`config.mk`:
```
export PLATFORM = ihp-sg13g2
export DESIGN_NAME = uart_rx_fsm
export DESIGN_NICKNAME = d
export VERILOG_FILES = /design/src/rtl/uart_rx_fsm.sv
export SDC_FILE = /design/constraint.sdc
export NUM_CORES = 1
export LEC_CHECK = 0
export BUFFER_PORTS_ARGS = -buffer_cell sg13g2_buf_4
export CAP_MARGIN = 0
export CORE_AREA = 20 20 83 86
export CTS_CLUSTER_DIAMETER = 60
export DETAILED_ROUTE_END_ITERATION = 10
export DIE_AREA = 0 0 103 106
export SLEW_MARGIN = 20
export SYNTH_ARGS = -nofsm -noshare
export SYNTH_HDL_FRONTEND = slang
export SYNTH_SLANG_ARGS = --single-unit
```
`constraint.sdc`:
```
create_clock -name CLK -period 0.8 [get_ports CLK]
set_input_delay 0 -clock CLK [delete_from_list [all_inputs] [get_ports CLK]]
set_output_delay 0 -clock CLK [all_outputs]
set_load 0.005 [all_outputs]
```
`src/rtl/uart_rx_fsm.sv`:
```
// uart_rx_fsm: UART receive sequencer steering an external edge/bit counter, sampler, checkers and deserializer.
// Latency: data_valid/frame_err pulse one CLK after STOP edge 7, i.e. 8*(DATA_WIDTH+2[+1 parity]) CLKs after start detect.
// Backpressure: none; the serial line cannot be stalled, every frame is sequenced and reported exactly once.
// Parity support (PAR_EN, par_err, par_chk_en, PARITY state) is compiled in with `define UART_RX_PARITY_EN.
module uart_rx_fsm #(
    parameter int DATA_WIDTH = 8
) (
    input  logic       CLK,
    input  logic       RST,
    input  logic       RX_IN,
`ifdef UART_RX_PARITY_EN
    input  logic       PAR_EN,
    input  logic       par_err,
    output logic       par_chk_en,
`endif
    input  logic [3:0] bit_cnt,
    input  logic [2:0] edge_cnt,
    input  logic       strt_glitch,
    input  logic       stp_err,
    output logic       cnt_enable,
    output logic       dat_samp_en,
    output logic       strt_chk_en,
    output logic       stp_chk_en,
    output logic       deser_en,
    output logic       data_valid,
    output logic       frame_err
);

    // The start bit is bit index 0, so the last data bit carries index DATA_WIDTH.
    localparam logic [3:0] LAST_BIT = 4'(DATA_WIDTH);

    typedef enum logic [2:0] {
        IDLE   = 3'd0,
        START  = 3'd1,
        DATA   = 3'd2,
`ifdef UART_RX_PARITY_EN
        PARITY = 3'd3,
`endif
        STOP   = 3'd4
    } state_t;

    state_t state;
    state_t state_nxt;
    logic   data_valid_nxt;
    logic   frame_err_nxt;

    // Checker results are only meaningful on the last oversampling edge of a bit.
    logic   edge_last;
    logic   edge_chk;

    assign edge_last = (edge_cnt == 3'd7);
    assign edge_chk  = (edge_cnt == 3'd6);

`ifdef UART_RX_PARITY_EN
    // PAR_EN is frozen for the whole frame; parity errors accumulate until the stop bit.
    logic par_en_q;
    logic par_en_nxt;
    logic par_flag;
    logic par_flag_nxt;
`endif

    // State, frame-level flags and the registered result pulses.
    always_ff @(posedge CLK or negedge RST) begin
        if (!RST) begin
            state      <= IDLE;
            data_valid <= 1'b0;
            frame_err  <= 1'b0;
`ifdef UART_RX_PARITY_EN
            par_en_q   <= 1'b0;
            par_flag   <= 1'b0;
`endif
        end else begin
            state      <= state_nxt;
            data_valid <= data_valid_nxt;
            frame_err  <= frame_err_nxt;
`ifdef UART_RX_PARITY_EN
            par_en_q   <= par_en_nxt;
            par_flag   <= par_flag_nxt;
`endif
        end
    end

    // Next-state decode plus the decoded strobes; transitions out of a bit happen only on edge 7
    // so the external counter always wraps back to 0 before the enable changes.
    always_comb begin
        state_nxt      = state;
        data_valid_nxt = 1'b0;
        frame_err_nxt  = 1'b0;
        cnt_enable     = 1'b0;
        dat_samp_en    = 1'b0;
        strt_chk_en    = 1'b0;
        stp_chk_en     = 1'b0;
        deser_en       = 1'b0;
`ifdef UART_RX_PARITY_EN
        par_chk_en     = 1'b0;
        par_en_nxt     = par_en_q;
        par_flag_nxt   = par_flag;
`endif

        case (state)
            IDLE: begin
                // Level detect: a line already low at reset release starts a frame immediately.
                if (!RX_IN) begin
                    state_nxt = START;
`ifdef UART_RX_PARITY_EN
                    par_en_nxt   = PAR_EN;
                    par_flag_nxt = 1'b0;
`endif
                end
            end

            START: begin
                cnt_enable  = 1'b1;
                dat_samp_en = 1'b1;
                strt_chk_en = edge_chk;
                if (edge_last) begin
                    // A glitch aborts silently: no result pulse of either kind.
                    state_nxt = strt_glitch ? IDLE : DATA;
                end
            end

            DATA: begin
                cnt_enable  = 1'b1;
                dat_samp_en = 1'b1;
                deser_en    = edge_last;
                if (edge_last && (bit_cnt == LAST_BIT)) begin
`ifdef UART_RX_PARITY_EN
                    state_nxt = par_en_q ? PARITY : STOP;
`else
                    state_nxt = STOP;
`endif
                end
            end

`ifdef UART_RX_PARITY_EN
            PARITY: begin
                cnt_enable  = 1'b1;
                dat_samp_en = 1'b1;
                par_chk_en  = edge_chk;
                if (edge_last) begin
                    par_flag_nxt = par_flag | par_err;
                    state_nxt    = STOP;
                end
            end
`endif

            STOP: begin
                cnt_enable  = 1'b1;
                dat_samp_en = 1'b1;
                stp_chk_en  = edge_chk;
                if (edge_last) begin
                    state_nxt = IDLE;
`ifdef UART_RX_PARITY_EN
                    if (stp_err || par_flag) begin
`else
                    if (stp_err) begin
`endif
                        frame_err_nxt = 1'b1;
                    end else begin
                        data_valid_nxt = 1'b1;
                    end
                end
            end

            default: begin
                state_nxt = IDLE;
            end
        endcase
    end

endmodule
```
==> flow_metrics.py, run 1 <==
metrics = {
    "route": {
        "drt-metal2-wl_um": 695,
        "dr_wl_metal4_um": 0,
        "ant_nets": 0,
        "dr_total_vias": 318,
        "wl_um": 1490,
        "vias_per_cell": 5.13,
        "drc": 0,
        "firstDrtPassIters": 2,
        "dr_wl_metal3_um": 795,
        "wl_per_cell_um": 24.0,
        "first_iter_violations": 26,
    },
    "floorplan": {
        "dieArea_sq_um": 10900,
        "die_w_um": 103,
        "pin_count": 19,
        "die_h_um": 106,
        "start_util_pct": 14.4,
        "tap_cells": 0,
        "num_rows": 16,
        "core_area_sq_um": 3770,
    },
    "sta": {
        "period_share_pct": 99.3,
        "fmax_mhz": 1260,
        "slew_headroom_pct": 91.9,
        "worst_pin_slew_ns": 0.204,
        "fin_worst_skew_ns": 0.00107,
        "rsz0062_at_grt": "yes",
        "period_minus_slack_ns": 0.795,
        "drv_fanout": 0,
        "setup_violations": 0,
        "drv_slew": 0,
        "finalHoldViolCount": 0,
        "fin_ws_ns": 0.00550,
    },
    "yosys": {
        "synth_top_area_share_pct": 45.0,
        "synth-compound-area-share_pct": 6.67,
        "mappedNetlistArea_sq_um": 544,
        "yosys.cell_types.count": 17,
        "synthCells": 36,
        "syn_nets": 48,
        "avgSynthCellArea_sq_um": 15.1,
        "ys_ff_latch": 5,
        "synthFlopType": "dfrbpq_1",
        "synthMuxAreaShare_pct": 0,
        "synth_comb_area_leader": "simple AND/OR/NAND/NOR gates",
        "synthSimpleGateAreaFrac_pct": 38.3,
        "synth_top_area_cell": "dfrbpq_1",
        "yosysSeqAreaShare_pct": 45.0,
        "synth_xor_area_share_pct": 2.67,
        "yosys_warnings": 1,
        "synth.top_cells.by_count": "dfrbpq_1 (5), nor4_1 (5)",
        "synth.area.top_cells": "dfrbpq_1 (45%), nor4_1 (10%), or4_1 (5.3%), nand2b_1 (5.0%), o21ai_1 (5.0%)",
    },
    "clocking": {
        "cts_tree": "built",
        "clock_latency_ns": 0.14,
        "cts_hold_buf": 0,
        "cts_root_buffer": "buf_2",
        "clkTransAtPathRegs_ns": 0.04,
        "h-tree-depth": 1,
        "clock-sinks": 5,
        "cts_made_buffers": 3,
        "cts_buffer_depth": 2,
    },
    "global_routing": {
        "grt_overflow": 0,
        "first_global_vias": 336,
        "antenna_found_initial": 0,
        "grt_max_degree": 9,
        "grt_pass1_wl_um": 2240,
        "grt_usage_pct": 1.99,
    },
    "placement": {
        "place.gp.congestion": 0.522,
        "preCtsSetupSlack_ns": 0.0994,
        "port_buffers": 18,
        "placed_cell_area_sq_um": 806,
        "dpl.hpwl_um": 1170,
    },
    "worst_setup_path": {
        "worstSetupStartpointType": "flop",
        "crit_path_max_fanout": 7,
        "worstSetupEndpointType": "output pin",
        "required_ns": 0.80,
        "path_class": "flop to output pin",
        "cp.arrival_ns": 0.79,
    },
    "power_and_ir_drop": {
        "leakage_uw": 0.183,
        "power.density_nw_per_um2": 868,
        "finalPower_uw": 783,
        "ir_worst_vdd_uv": 5020,
    },
    "layout": {
        "num_antenna_cells": 0,
        "fillers": 276,
        "syn_to_final_growth_pct": 65.7,
        "fin_nets": 75,
        "drive_above_1_share_pct": 51.6,
        "post-route-cell-area_sq_um": 902,
    },
    "job": {
        "drv_cap": 0,
    },
    "status": {
        "status": "complete, no violations",
    },
    "min_path": {
        "min_path_type": "input pin to flop",
    },
}
==> logic make-up (layout without fill, tap and decap cells) <==
| family | after synthesis | after routing |
|---|---|---|
| DFF | 5 | 5 |
| AOI/OAI and AO/OA | 4 | 4 |
| and+or+nand+nor | 21 | 21 |
| buffers and inverters | 5 | 31 |
| xor gates and xnor gates | 1 | 1 |
==> state kept, by name, indices dropped and copies added, names as in the netlist <==
name and count:
data_valid 1, frame_err 1, state 3
==> per-stage QoR <==
| stage | TNS, ns | hold WS (ns) | instances | util [%] |
|---|---|---|---|---|
| after floorplan | 0 | 0.0313 | 36 | - |
| after global placement | 0 | 0.144 | 55 | 21.3 |
| after detailed placement | 0 | 0.147 | 55 | 21.3 |
| after CTS | 0 | 0.00297 | 59 | 22.9 |
| after global routing | -0.0658 | 0.00167 | 62 | 23.9 |
| final | 0 | 0.00612 | 62 | 23.9 |
==> path summary, 6_finish.rpt <==
path	start	end	slack, ns	cells after the start
worst min register to register	state[1]$_DFFE_PN0P_	state[0]$_DFFE_PN0P_	0.36	2
max in group asynchronous	RST	frame_err$_DFF_PN0_	0.72	1
worst min-delay path	stp_err	data_valid$_DFF_PN0_	0.006	2
worst max-delay path	state[2]$_DFFE_PN0P_	deser_en	0.005	4
min in group asynchronous	RST	state[0]$_DFFE_PN0P_	0.06	1
worst max register to register	state[2]$_DFFE_PN0P_	state[1]$_DFFE_PN0P_	0.10	3
==> critical path, cell delays in order, from the launching register on <==
cell	delay [ns]
dfrbpq_2	0.22
buf_1	0.09
or3_1	0.18
nor2_2	0.07
buf_4	0.10
==> metal layers <==
| metal | global-route usage (%) | vias up | share of wire, % |
|---|---|---|---|
| Metal1 | - | 184 | - |
| Metal5 | 0 | - | 0 |
| Metal2 | 4.09 | 134 | 47 |
| Metal3 | 3.88 | 0 | 53 |
| Metal4 | 0 | 0 | 0 |
==> cells in the final DEF, fill, tap and decap left out <==
cell type and instances:
buf_4 18, buf_1 5, buf_2 4, o21ai_1 3, nor4_1 3, nand2b_1 3, dfrbpq_2 3, nor2_2 2
nand2_1 2, inv_1 2, inv_2 2, or3_1 2, nor4_2 2, or4_1 2, dfrbpq_1 2, a21oi_1 1
nor2b_1 1, xnor2_1 1, nand2_2 1, nand3_1 1, nand4_1 1, nor2_1 1
==> power by group <==
group / switching (uW) / internal, uW
sequential: 32.5 / 386
clock: 59.5 / 77.1
combinational: 98.4 / 129
==> what timing repair did <==
item                                    in CTS  in global routing
setup buffers                                0                  3
resized for setup                            4                  6
endpoints found under the setup margin       1                  5
pin swaps                                    0                  3
==> layout make-up <==
type / instances / area, sq um / share of cell area (%)
Clock buffer: 3 / 27.2 / 3.02
Clock inverter: 1 / 5.44 / 0.604
Multi-Input combinational cell: 26 / 292 / 32.4
Timing Repair Buffer: 24 / 307 / 34.0
Sequential cell: 5 / 250 / 27.8
Inverter: 3 / 20.0 / 2.21
(Power assumes the default switching activity.)
==> inputs of run 2 (changes only) <==
- ABC_AREA: unset -> 1
- GPL_ROUTABILITY_DRIVEN: unset -> 0
==> flow_metrics.py, run 2 <==
metrics = {
    "clocking": {
        "cts_made_buffers": 3,
        "cts_tree": "built",
        "clkTransAtPathRegs_ns": 0.04,
        "cts_buffer_depth": 2,
        "clock_latency_ns": 0.15,
        "cts_root_buffer": "buf_2",
        "clock-sinks": 5,
        "h-tree-depth": 1,
    },
    "worst_setup_path": {
        "worstSetupStartpointType": "flop",
        "worstSetupEndpointType": "output pin",
        "required_ns": 0.80,
        "reg2reg_depth": 7,
        "crit_family": "buffers and inverters",
        "crit_path_max_fanout": 3,
        "worstPathCellList": "inv_4, nand3b_1, buf_2, nor4_2, buf_4",
        "cp.depth": 5,
        "crit_buf_inv": 3,
        "crit_slowest_cell": "dfrbpq_2",
        "max_stage_delay_ns": 0.20,
        "path_class": "flop to output pin",
        "cp.arrival_ns": 0.83,
    },
    "yosys": {
        "synth-compound-area-share_pct": 2.64,
        "synth.area.top_cells": "dfrbpq_1 (45%), nand3_1 (12%), nand2_1 (11%), inv_1 (6.9%), nor2_1 (5.3%)",
        "synthMuxAreaShare_pct": 0,
        "synthFlopType": "dfrbpq_1",
        "yosys_warnings": 1,
        "yosysSeqAreaShare_pct": 44.6,
        "synth_top_area_cell": "dfrbpq_1",
        "syn_nets": 54,
        "synth_xor_area_share_pct": 0,
        "mappedNetlistArea_sq_um": 550,
        "avgSynthCellArea_sq_um": 13.1,
        "yosysMostFrequentCell": "nand2_1",
        "ys_ff_latch": 5,
        "yosys.cell_types.count": 13,
        "synth.top_cells.by_count": "nand2_1 (8), inv_1 (7), nand3_1 (7)",
        "synth_top_area_share_pct": 44.6,
        "synthSimpleGateAreaFrac_pct": 42.6,
        "synthCells": 42,
        "synth_comb_area_leader": "simple AND/OR/NAND/NOR gates",
    },
    "layout": {
        "final_common_cell": "buf_4",
        "fin_nets": 86,
        "syn_to_final_growth_pct": 74.6,
        "largest_reg_flops": 3,
        "largestRegisters": "state: 3 flops, data_valid: 1 flops, frame_err: 1 flops",
        "regMostFlops": "state",
        "post-route-cell-area_sq_um": 960,
        "num_antenna_cells": 0,
        "postLayoutCoreUtil_pct": 25.4,
        "drive_above_1_share_pct": 47.9,
        "final_cell_mix": "buf_4 (18), inv_1 (8), nand2_1 (7), nand3_1 (7), buf_1 (7)",
        "instances_no_fill": 73,
    },
    "sta": {
        "drv_fanout": 0,
        "finalHoldViolCount": 0,
        "slew_headroom_pct": 92.5,
        "period_share_pct": 103,
        "fmax_mhz": 1210,
        "fin_ws_ns": -0.0280,
        "fin_worst_skew_ns": 0.00439,
        "worst_pin_slew_ns": 0.188,
        "setup_violations": 5,
        "period_minus_slack_ns": 0.828,
        "drv_slew": 0,
        "rsz0062_at_grt": "yes",
    },
    "global_routing": {
        "grt_max_degree": 6,
        "grt_pass1_wl_um": 2390,
        "grt_usage_pct": 2.13,
        "grt_overflow": 0,
        "first_global_vias": 386,
        "antenna_found_initial": 0,
    },
    "route": {
        "dr_wl_metal4_um": 5,
        "wl_um": 1550,
        "vias_per_cell": 4.82,
        "first_iter_violations": 26,
        "dr_wl_metal3_um": 679,
        "wl_per_cell_um": 21.2,
        "drt-metal2-wl_um": 864,
        "drc": 0,
        "dr_total_vias": 352,
        "ant_nets": 0,
        "firstDrtPassIters": 2,
    },
    "placement": {
        "port_buffers": 18,
        "dpl.hpwl_um": 1240,
        "preCtsSetupSlack_ns": -0.0674,
        "place_inst": 63,
        "placed_cell_area_sq_um": 833,
    },
    "floorplan": {
        "tap_cells": 0,
        "start_util_pct": 14.6,
        "num_rows": 16,
        "die_h_um": 106,
        "core_area_sq_um": 3770,
        "dieArea_sq_um": 10900,
        "die_w_um": 103,
        "pin_count": 19,
    },
    "job": {
        "drv_cap": 0,
    },
    "power_and_ir_drop": {
        "power.density_nw_per_um2": 1280,
        "leakage_uw": 0.180,
        "ir_worst_vdd_uv": 4590,
    },
    "status": {
        "status": "finished, violations left",
        "violations": "setup timing",
    },
    "min_path": {
        "min_path_type": "input pin to asynchronous set/reset pin",
    },
}
## run 2: changes by cell type after synthesis, sizes merged, moves of 2 or more
cell,delta
nor3,+2
or4,-2
nand2b,-3
o21ai,-3
inv,+5
nor4,-3
nand2,+7
or3,-2
nand3,+6
## run 2: metal layers
metal | part of all wire [%] | global-route usage (%)
Metal5 | 0 | 0
Metal2 | 56 | 5.20
Metal4 | 0.32 | 0
Metal3 | 44 | 3.55
## run 2: area by class of cell
cell class | instances | area [sq um]
clock buffer | 3 | 27.2
clock inverter | 1 | 5.44
timing repair buffer | 28 | 347
multi-input combinational | 28 | 281
sequential | 5 | 250
inverter | 8 | 49.0
fill | 269 | 2810
## run 2: through the flow
| stage | total power, uW | TNS, ns | hold WS, ns |
|---|---|---|---|
| after floorplan | 751 | 0 | 0.0305 |
| after CTS | 1220 | -0.0162 | 0.0457 |
| after detailed placement | 1000 | -0.166 | 0.142 |
| final | 1230 | -0.0675 | 0.0478 |
| after global routing | 1310 | -0.616 | 0.0347 |
| after global placement | 979 | 0 | 0.142 |
## run 2: power breakdown
part / switching (uW) / internal, uW
logic: 299 / 293
registers: 45.7 / 449
clock network: 67.3 / 77.3
## run 2: cell families after synthesis
logic type,Yosys count
buf+inv,9
flops,5
compound gates,1
simple gates,27
## run 2: timing repair
action | 4_1_cts | 5_1_grt
pin swaps | 1 | 0
gates cloned | 0 | 0
setup buffers | 4 | 1
hold buffers | 1 | 0
endpoints found under the setup margin | 8 | 8
endpoints found under the hold margin | 1 | 0
gates resized for setup | 9 | 1
## run 2: worst paths after layout
| check | to | from | slack [ns] |
|---|---|---|---|
| worst max-delay path | strt_chk_en | state[1]$_DFFE_PN0P_ | -0.03 |
| worst min-delay path | state[0]$_DFFE_PN0P_ | RST | 0.05 |
| worst max register to register | state[0]$_DFFE_PN0P_ | state[1]$_DFFE_PN0P_ | -0.01 |
| worst min register to register | state[0]$_DFFE_PN0P_ | state[0]$_DFFE_PN0P_ | 0.34 |
| max in group asynchronous | frame_err$_DFF_PN0_ | RST | 0.73 |
| min in group CLK | state[1]$_DFFE_PN0P_ | strt_glitch | 0.08 |
